### config.mk
export PLATFORM = asap7
export DESIGN_NAME = wb_stream_loader
export DESIGN_NICKNAME = d
export VERILOG_FILES = /design/src/rtl/wb_stream_loader.sv
export SDC_FILE = /design/constraint.sdc
export NUM_CORES = 1
export LEC_CHECK = 0
export BUFFER_PORTS_ARGS = -buffer_cell BUFx2_ASAP7_75t_R
export CAP_MARGIN = 40
export CORE_MARGIN = 1
export CORE_UTILIZATION = 40
export CORNER = BC
export DETAILED_ROUTE_END_ITERATION = 10
export GPL_TIMING_DRIVEN = 0
export REMOVE_ABC_BUFFERS = 1
export SLEW_MARGIN = 20
export SYNTH_ARGS = -nofsm -noshare
export SYNTH_HDL_FRONTEND = slang
export SYNTH_SLANG_ARGS = --single-unit
### constraint.sdc
# times in ps, capacitances in fF
create_clock -name clk_i -period 320 [get_ports clk_i]
set_input_delay 16 -clock clk_i [delete_from_list [all_inputs] [get_ports clk_i]]
set_output_delay 16 -clock clk_i [all_outputs]
set_load 2 [all_outputs]
### src/rtl/wb_stream_loader.sv
// Packs a little-endian byte stream into 32-bit words and writes each one as a
// single pipelined Wishbone write at incrementing addresses starting at BASE_ADDR.
module wb_stream_loader #(
    parameter logic [31:0] BASE_ADDR   = 32'h0000_0000,
    parameter int unsigned MAX_WORDS   = 1024,
    parameter int unsigned ACK_TIMEOUT = 16
) (
    input  logic        clk_i,
    input  logic        rst_i,
    input  logic        start_i,
    input  logic [7:0]  byte_i,
    input  logic        byte_valid_i,
    input  logic        byte_last_i,
    output logic        byte_ready_o,
    output logic [31:0] wb_adr_o,
    output logic [31:0] wb_dat_o,
    output logic        wb_we_o,
    output logic [3:0]  wb_sel_o,
    output logic        wb_stb_o,
    output logic        wb_cyc_o,
    input  logic        wb_ack_i,
    input  logic        wb_stall_i,
    output logic        busy_o,
    output logic        done_o,
    output logic        error_o,
    output logic [31:0] word_count_o
);

    typedef enum logic [2:0] {
        S_IDLE, S_COLLECT, S_REQUEST, S_WAIT_ACK, S_DONE, S_ERROR
    } state_t;

    state_t      state_q, state_d;
    logic [31:0] adr_q, adr_d;
    logic [31:0] dat_q, dat_d;
    logic [3:0]  sel_q, sel_d;
    logic [1:0]  lane_q, lane_d;
    logic        last_q, last_d;
    logic [31:0] cnt_q, cnt_d;
    logic [31:0] tmo_q, tmo_d;
    logic        cyc_q, cyc_d;
    logic        stb_q, stb_d;
    logic        we_q, we_d;

    logic [31:0] cnt_inc;
    logic [31:0] tmo_inc;
    logic        acked;

    assign cnt_inc = cnt_q + 32'd1;
    assign tmo_inc = tmo_q + 32'd1;

    always_ff @(posedge clk_i) begin
        if (rst_i) begin
            state_q <= S_IDLE;
            adr_q   <= BASE_ADDR;
            dat_q   <= '0;
            sel_q   <= '0;
            lane_q  <= '0;
            last_q  <= 1'b0;
            cnt_q   <= '0;
            tmo_q   <= '0;
            cyc_q   <= 1'b0;
            stb_q   <= 1'b0;
            we_q    <= 1'b0;
        end else begin
            state_q <= state_d;
            adr_q   <= adr_d;
            dat_q   <= dat_d;
            sel_q   <= sel_d;
            lane_q  <= lane_d;
            last_q  <= last_d;
            cnt_q   <= cnt_d;
            tmo_q   <= tmo_d;
            cyc_q   <= cyc_d;
            stb_q   <= stb_d;
            we_q    <= we_d;
        end
    end

    always_comb begin
        state_d = state_q;
        adr_d   = adr_q;
        dat_d   = dat_q;
        sel_d   = sel_q;
        lane_d  = lane_q;
        last_d  = last_q;
        cnt_d   = cnt_q;
        tmo_d   = tmo_q;
        // An ack only counts once the request has been (or is being) accepted.
        acked   = wb_ack_i && ((state_q == S_WAIT_ACK) || !wb_stall_i);

        case (state_q)
            S_IDLE, S_DONE, S_ERROR: begin
                if (start_i) begin
                    state_d = S_COLLECT;
                    adr_d   = BASE_ADDR;
                    dat_d   = '0;
                    sel_d   = '0;
                    lane_d  = '0;
                    last_d  = 1'b0;
                    cnt_d   = '0;
                end
            end
            S_COLLECT: begin
                if (byte_valid_i) begin
                    dat_d[{lane_q, 3'b000} +: 8] = byte_i;
                    sel_d[lane_q] = 1'b1;
                    lane_d = lane_q + 2'd1;
                    if ((lane_q == 2'd3) || byte_last_i) begin
                        state_d = S_REQUEST;
                        last_d  = byte_last_i;
                        tmo_d   = '0;
                    end
                end
            end
            S_REQUEST, S_WAIT_ACK: begin
                if (acked) begin
                    cnt_d  = cnt_inc;
                    adr_d  = adr_q + 32'd4;
                    dat_d  = '0;
                    sel_d  = '0;
                    lane_d = '0;
                    if (last_q)
                        state_d = S_DONE;
                    else if (cnt_inc == MAX_WORDS)
                        state_d = S_ERROR;
                    else
                        state_d = S_COLLECT;
                end else if (tmo_inc == ACK_TIMEOUT) begin
                    state_d = S_ERROR;
                end else begin
                    tmo_d = tmo_inc;
                    if ((state_q == S_REQUEST) && !wb_stall_i)
                        state_d = S_WAIT_ACK;
                end
            end
            default: state_d = S_IDLE;
        endcase
    end

    // Bus strobes are registered from the next state so they track it exactly.
    always_comb begin
        cyc_d        = (state_d == S_REQUEST) || (state_d == S_WAIT_ACK);
        stb_d        = (state_d == S_REQUEST);
        we_d         = cyc_d;
        byte_ready_o = (state_q == S_COLLECT);
        busy_o       = (state_q == S_COLLECT) || (state_q == S_REQUEST) ||
                       (state_q == S_WAIT_ACK);
        done_o       = (state_q == S_DONE);
        error_o      = (state_q == S_ERROR);
    end

    assign wb_adr_o     = adr_q;
    assign wb_dat_o     = dat_q;
    assign wb_sel_o     = sel_q;
    assign wb_cyc_o     = cyc_q;
    assign wb_stb_o     = stb_q;
    assign wb_we_o      = we_q;
    assign word_count_o = cnt_q;

endmodule

==> flow_summary.yaml, run 1 <==
timing:
  final-hold-violation-count: 0
  fmax_ghz: 3.17
  slew_viol_final: 0
  rsz0062_at_grt: "true"
  slew-limit-headroom: 0.434
  fin_crit_ps: 316
  fin_crit_sh: 0.986
  tightest_slew_ps: 181
  setup_viol: 0
  whs_ps: 3.00
  skew_ps: 4.01
power:
  switching_share: 0.275
  p_int_mw: 1.30
  p_leak_nw: 94.5
  power_switching_uw: 494
  p_seq_frac: 0.372
  ir_drop_v: 0.00499
  pwr-share-clk: 0.485
  power_density_mw_per_mm2: 13000
  pwr-share-comb: 0.143
place:
  place.detailed.hpwl_mm: 1.90
  portBuffers: 119
  gp_congestion: 0.540
route:
  avgRoutedWirePerCell_um: 2.22
  remaining_drc_errors: 0
  final_antenna_net_count: 0
  wl_m3_mm: 1.37
  routed_wl_mm: 2.81
  vias: 9441
  wl_m4_um: 206
  firstDrtPassIters: 4
  drt-m2-wl_mm: 1.14
  top_layer: "M5"
  drtIter0Drc: 241
  vias_per_cell: 7.48
floorplanning:
  io_pins: 122
  die-area_um2: 365
  rows: 63
  chipWidth_um: 19.1
  die_y_um: 19.1
  core_area_um2: 290
  initial_core_util: 0.403
worst_setup_path:
  r2r_start: "tmo_q[2]$_SDFFE_PP0P_"
  arrival_ps: 372
  crit_path_max_fanout: 11
  r2r_slack_ps: 4
  r2r_cells: 9
  crit_required_ps: 377
  end_kind: "register"
  cp-startpoint: "tmo_q[2]$_SDFFE_PP0P_"
  endpoint: "tmo_q[16]$_SDFFE_PP0P_"
  rr_endpoint: "tmo_q[16]$_SDFFE_PP0P_"
  critPathLaunchType: "register"
  path_class: "reg2reg"
synthesis:
  netlist_area_um2: 117
  yosysUniqueCellTypes: 39
  ys_ff_latch: 137
  ys_seq_area_frac: 0.341
  netlist.area_leader.share: 0.341
  yosysWarnings: 1
  synth_cells: 986
  synth.avg_cell_area_um2: 0.119
  yosys.area.top_type: "DFFHQNx1"
  synth_most_common_cell: "INVx1"
  synth_area_leaders: "DFFHQNx1 (34%), OR3x1 (6.5%), INVx1 (5.5%)"
  synthTopCellsByCount: "INVx1 (148), DFFHQNx1 (137), OR3x1 (87)"
  synthArstFlopShare: 0
  synth-main-ff-cell: "DFFHQNx1"
cells_and_area:
  area_delta_synth_final_pct: 17.6
  nets: 1139
  n_antenna_cell: 0
  final_util: 0.474
  layout-drive-gt1-share: 0.344
global_route:
  globalRouteTotalUtil: 0.0922
  grt_pass1_vias: 8642
  overflow: 0
  grt_max_degree: 64
  grt_first_pass_wirelength_mm: 4.35
clocking:
  cts_made_buffers: 17
  cts_root_buffer: "BUFx4"
  cts_tree: "built"
  clk_pin_slew_ps: 13
  clk_latency_ps: 64
  clock_path_buffers: 2
  cts.htree.levels: 4
  clock_sinks: 137
hold_path:
  hp-class: "in2reg"
run:
  cap_viol_max_count: 0
outcome:
  run_status: "completed"
## placed cells by master (no fill, tap or decap), drive strengths merged, types with 8 or more instances in the layout
master / n
XNOR2: 27
OR4: 47
AND2: 45
DFFHQN: 137
AO32: 11
BUF: 197
AND5: 8
OR2: 29
OAI21: 46
AO21: 65
OA211: 28
AND3: 55
AOI21: 25
OR3: 88
OA21: 21
NOR2: 25
INV: 155
NAND2: 61
AND4: 8
OR5: 18
## area by class of cell
class                           count  area, um^2
Clock inverter                      8        1.14
Clock buffer                       24        5.90
Tap cell                          126        3.67
Tie cell                            2      0.0875
Multi-Input combinational cell    645        67.3
Sequential cell                   137        40.0
Timing Repair Buffer              173        13.1
Inverter                          148        6.49
Fill cell                        1508         153
## worst min path at each step
stage | cells after the start | endpoint | start
final | 5 | last_q$_SDFFE_PP0P_ | byte_last_i
after global routing | 5 | state_q[2]$_SDFF_PP0_ | start_i
after CTS | 5 | state_q[2]$_SDFF_PP0_ | start_i
after detailed placement | 2 | wb_dat_o[25]$_SDFFE_PP0P_ | byte_i[1]
after global placement | 2 | wb_dat_o[25]$_SDFFE_PP0P_ | byte_i[1]
after floorplan | 1 | wb_dat_o[0]$_SDFFE_PP0P_ | rst_i
## sequential cells by signal, indices dropped and copies added (netlist names)
register	flops
lane_q	2
last_q	1
state_q	3
tmo_q	32
wb_adr_o	30
wb_dat_o	32
wb_sel_o	4
wb_stb_o	1
word_count_o	32
## timing repair
| action | in CTS | in global routing |
|---|---|---|
| endpoints found under the setup margin | 56 | 30 |
| gates resized for setup | 13 | 7 |
| setup buffers | 16 | 2 |
| hold buffers | 34 | 0 |
| pin swaps | 7 | 9 |
| gates cloned | 2 | 0 |
| hold endpoints to repair | 35 | 0 |
## power by group through the flow
stage,Clock [mW],Sequential (mW),Combinational [mW]
detailed placement,0,0.689,0.237
CTS,0.878,0.667,0.253
global placement,0,0.689,0.236
global route,0.898,0.667,0.269
floorplan,0,0.688,0.183
finish,0.871,0.667,0.257
## cell families (layout without fill, tap and decap cells)
group                  count (synthesis)  in the layout  share of synthesized area
AND/OR/NAND/NOR                      386            388                      0.305
AO/OA/AOI/OAI                        230            230                      0.223
other                                  1              2                   0.000374
buffers and inverters                205            353                     0.0934
XOR/XNOR                              27             27                     0.0370
flip-flops                           137            137                      0.341
## stage by stage
stage	power, mW	cells	setup slack, ps	TNS [ps]	instance area [um^2]
detailed placement	0.926	1177	-58.8	-2021	125
floorplan	0.870	930	-28.9	-447	113
global placement	0.925	1175	-111	-8003	125
CTS	1.80	1261	1.38	0	137
global route	1.83	1263	-3.12	-32.6	138
finish	1.79	1263	4.44	0	138
## metal layers
| metal | up-vias | track usage |
|---|---|---|
| M1 | 3705 | - |
| M2 | 5113 | 0.213 |
| M3 | 514 | 0.185 |
| M4 | 109 | 0.0242 |
| M5 | 0 | 0.0269 |
| M6 | 0 | 0 |
| M7 | - | 0 |
## worst max-delay path: stages (launching register included)
cell and delay (ps):
DFFHQNx1 46, OR4x2 46, OR3x1 28, OR4x2 33
AO222x2 29, OR5x1 35, OR4x2 34, BUFx3 16
AND2x4 19, AO21x1 18
Power figures use the tool's default switching activity.
==> run 2: changes to the inputs <==
--- a/config.mk
+++ b/config.mk
@@ -5,12 +5,12 @@
 export SDC_FILE = /design/constraint.sdc
 export NUM_CORES = 1
 export LEC_CHECK = 0
-export BUFFER_PORTS_ARGS = -buffer_cell BUFx2_ASAP7_75t_R
 export CAP_MARGIN = 40
 export CORE_MARGIN = 1
 export CORE_UTILIZATION = 40
 export CORNER = BC
 export DETAILED_ROUTE_END_ITERATION = 10
+export DONT_BUFFER_PORTS = 1
 export GPL_TIMING_DRIVEN = 0
 export REMOVE_ABC_BUFFERS = 1
 export SLEW_MARGIN = 20
==> flow_summary.yaml, run 2 (same netlist as run 1, synthesis figures left out) <==
power:
  pwr-share-comb: 0.148
  switching_share: 0.278
  ir_drop_v: 0.00447
  p_seq_frac: 0.393
  power_density_mw_per_mm2: 13000
  p_int_mw: 1.23
  pwr-share-clk: 0.459
  power_switching_uw: 472
  p_leak_nw: 89.6
  total_power_mw: 1.70
timing:
  fin_crit_ps: 317
  skew_ps: 4.44
  slew-limit-headroom: 0.442
  tightest_slew_ps: 179
  fin_crit_sh: 0.990
  final-hold-violation-count: 0
  fmax_ghz: 3.16
  setup_viol: 0
  rsz0062_at_grt: "false"
  whs_ps: 5.43
  setup_slack_ps: 3.19
  slew_viol_final: 0
route:
  vias: 9164
  drtIter0Drc: 243
  avgRoutedWirePerCell_um: 2.35
  final_antenna_net_count: 0
  vias_per_cell: 7.78
  firstDrtPassIters: 4
  routed_wl_mm: 2.77
  remaining_drc_errors: 0
clocking:
  cts_root_buffer: "BUFx4"
  cts_made_buffers: 17
  clock_sinks: 137
  cts.htree.levels: 4
  clock_path_buffers: 2
  clk_latency_ps: 63
  cts_tree: "built"
  clk_pin_slew_ps: 13
global_route:
  overflow: 0
  grt_first_pass_wirelength_mm: 4.27
  grt_pass1_vias: 8261
  grt_max_degree: 64
  globalRouteTotalUtil: 0.0907
worst_setup_path:
  slowest_delay_ps: 49
  crit_path_max_fanout: 10
  crit_required_ps: 377
  path_cells: "OR5x1 -> OR2x2 -> OR4x2 -> AO222x2 -> OR5x1 -> OR4x2 -> AND2x6 -> AO33x2"
  path_class: "reg2reg"
  arrival_ps: 374
  r2r_start: "tmo_q[14]$_SDFFE_PP0P_"
  r2r_cells: 8
  end_kind: "register"
  r2r_slack_ps: 3
  rr_endpoint: "tmo_q[18]$_SDFFE_PP0P_"
  worst_path_max_delay_cell: "DFFHQNx1"
  critPathLaunchType: "register"
cells_and_area:
  layout_common_cells: "INVx1 (147), DFFHQNx1 (128), OR3x1 (86)"
  area_delta_synth_final_pct: 11.8
  final_common_cell: "INVx1"
  final_util: 0.451
  layout-drive-gt1-share: 0.294
  nets: 1054
  n_antenna_cell: 0
  num-fill-cells: 1512
floorplanning:
  core_area_um2: 290
  chipWidth_um: 19.1
  die-area_um2: 365
  die_y_um: 19.1
  rows: 63
  initial_core_util: 0.403
  io_pins: 122
hold_path:
  hp-class: "in2reg"
  min_from: "rst_i"
  min_to: "word_count_o[11]$_SDFFE_PP0P_"
  hold_path_depth: 2
place:
  place_ws_ps: -57.2
  place.detailed.hpwl_mm: 1.85
  portBuffers: 0
  gp_congestion: 0.574
outcome:
  run_status: "completed"
run:
  cap_viol_max_count: 0
## run 2: power groups by stage
stage	clock network, mW	logic (mW)	registers (mW)
floorplan	0	0.183	0.688
global placement	0	0.218	0.689
detailed placement	0	0.220	0.689
CTS	0.789	0.246	0.668
global route	0.810	0.262	0.668
finish	0.781	0.251	0.668
## run 2: layout make-up
class	count	area [um^2]	area share
well taps	126	3.67	0.0281
clock buffers	23	5.22	0.0399
repair buffers	88	7.20	0.0550
multi-input cells	645	67.1	0.513
flip-flops and latches	137	40.1	0.306
tie cells	2	0.0875	0.000668
inverters	148	6.49	0.0496
clock inverters	9	1.05	0.00802
## run 2: what timing repair did
| action | CTS | global route |
|---|---|---|
| endpoints found under the hold margin | 65 | 0 |
| hold buffers | 56 | 0 |
| cloned | 2 | 0 |
| gates resized for setup | 16 | 6 |
| setup buffers | 17 | 13 |
| endpoints found under the setup margin | 31 | 31 |
| pin swaps | 10 | 9 |
## run 2: worst max-delay path by stage
stage / startpoint / end / slack, ps
2_1_floorplan: state_q[2]$_SDFF_PP0_ / wb_adr_o[19]$_SDFFE_PP0P_ / -29
3_3_place_gp: state_q[2]$_SDFF_PP0_ / word_count_o[14]$_SDFFE_PP0P_ / -80
3_5_place_dp: tmo_q[0]$_SDFFE_PP0P_ / tmo_q[11]$_SDFFE_PP0P_ / -57
4_1_cts: tmo_q[1]$_SDFFE_PP0P_ / tmo_q[18]$_SDFFE_PP0P_ / 0.6
5_1_grt: tmo_q[4]$_SDFFE_PP0P_ / tmo_q[18]$_SDFFE_PP0P_ / 0.06
6_report: tmo_q[14]$_SDFFE_PP0P_ / tmo_q[18]$_SDFFE_PP0P_ / 3
## run 2: layer usage
| layer | global-route usage | routed length, um | share of wire | vias to the layer above |
|---|---|---|---|---|
| M4 | 0.0263 | 243 | 0.088 | 106 |
| M7 | 0 | 0 | 0 | - |
| M5 | 0.0251 | 105 | 0.038 | 0 |
| M6 | 0 | 0 | 0 | 0 |
| M1 | - | - | - | 3535 |
| M2 | 0.205 | 1080 | 0.39 | 5004 |
| M3 | 0.185 | 1340 | 0.48 | 519 |
## run 2: per-stage QoR
stage | instances | area [um^2] | TNS, ps
after floorplan | 930 | 113 | -447
after global placement | 1056 | 116 | -5345
after detailed placement | 1058 | 117 | -1387
after CTS | 1165 | 130 | 0
after global routing | 1178 | 131 | 0
final | 1178 | 131 | 0
## run 2: worst max-delay path: cells and delay by family (launching register included)
kind	cells	cell delay, ps
flops	1	49
simple gates	6	197
compound gates	2	61
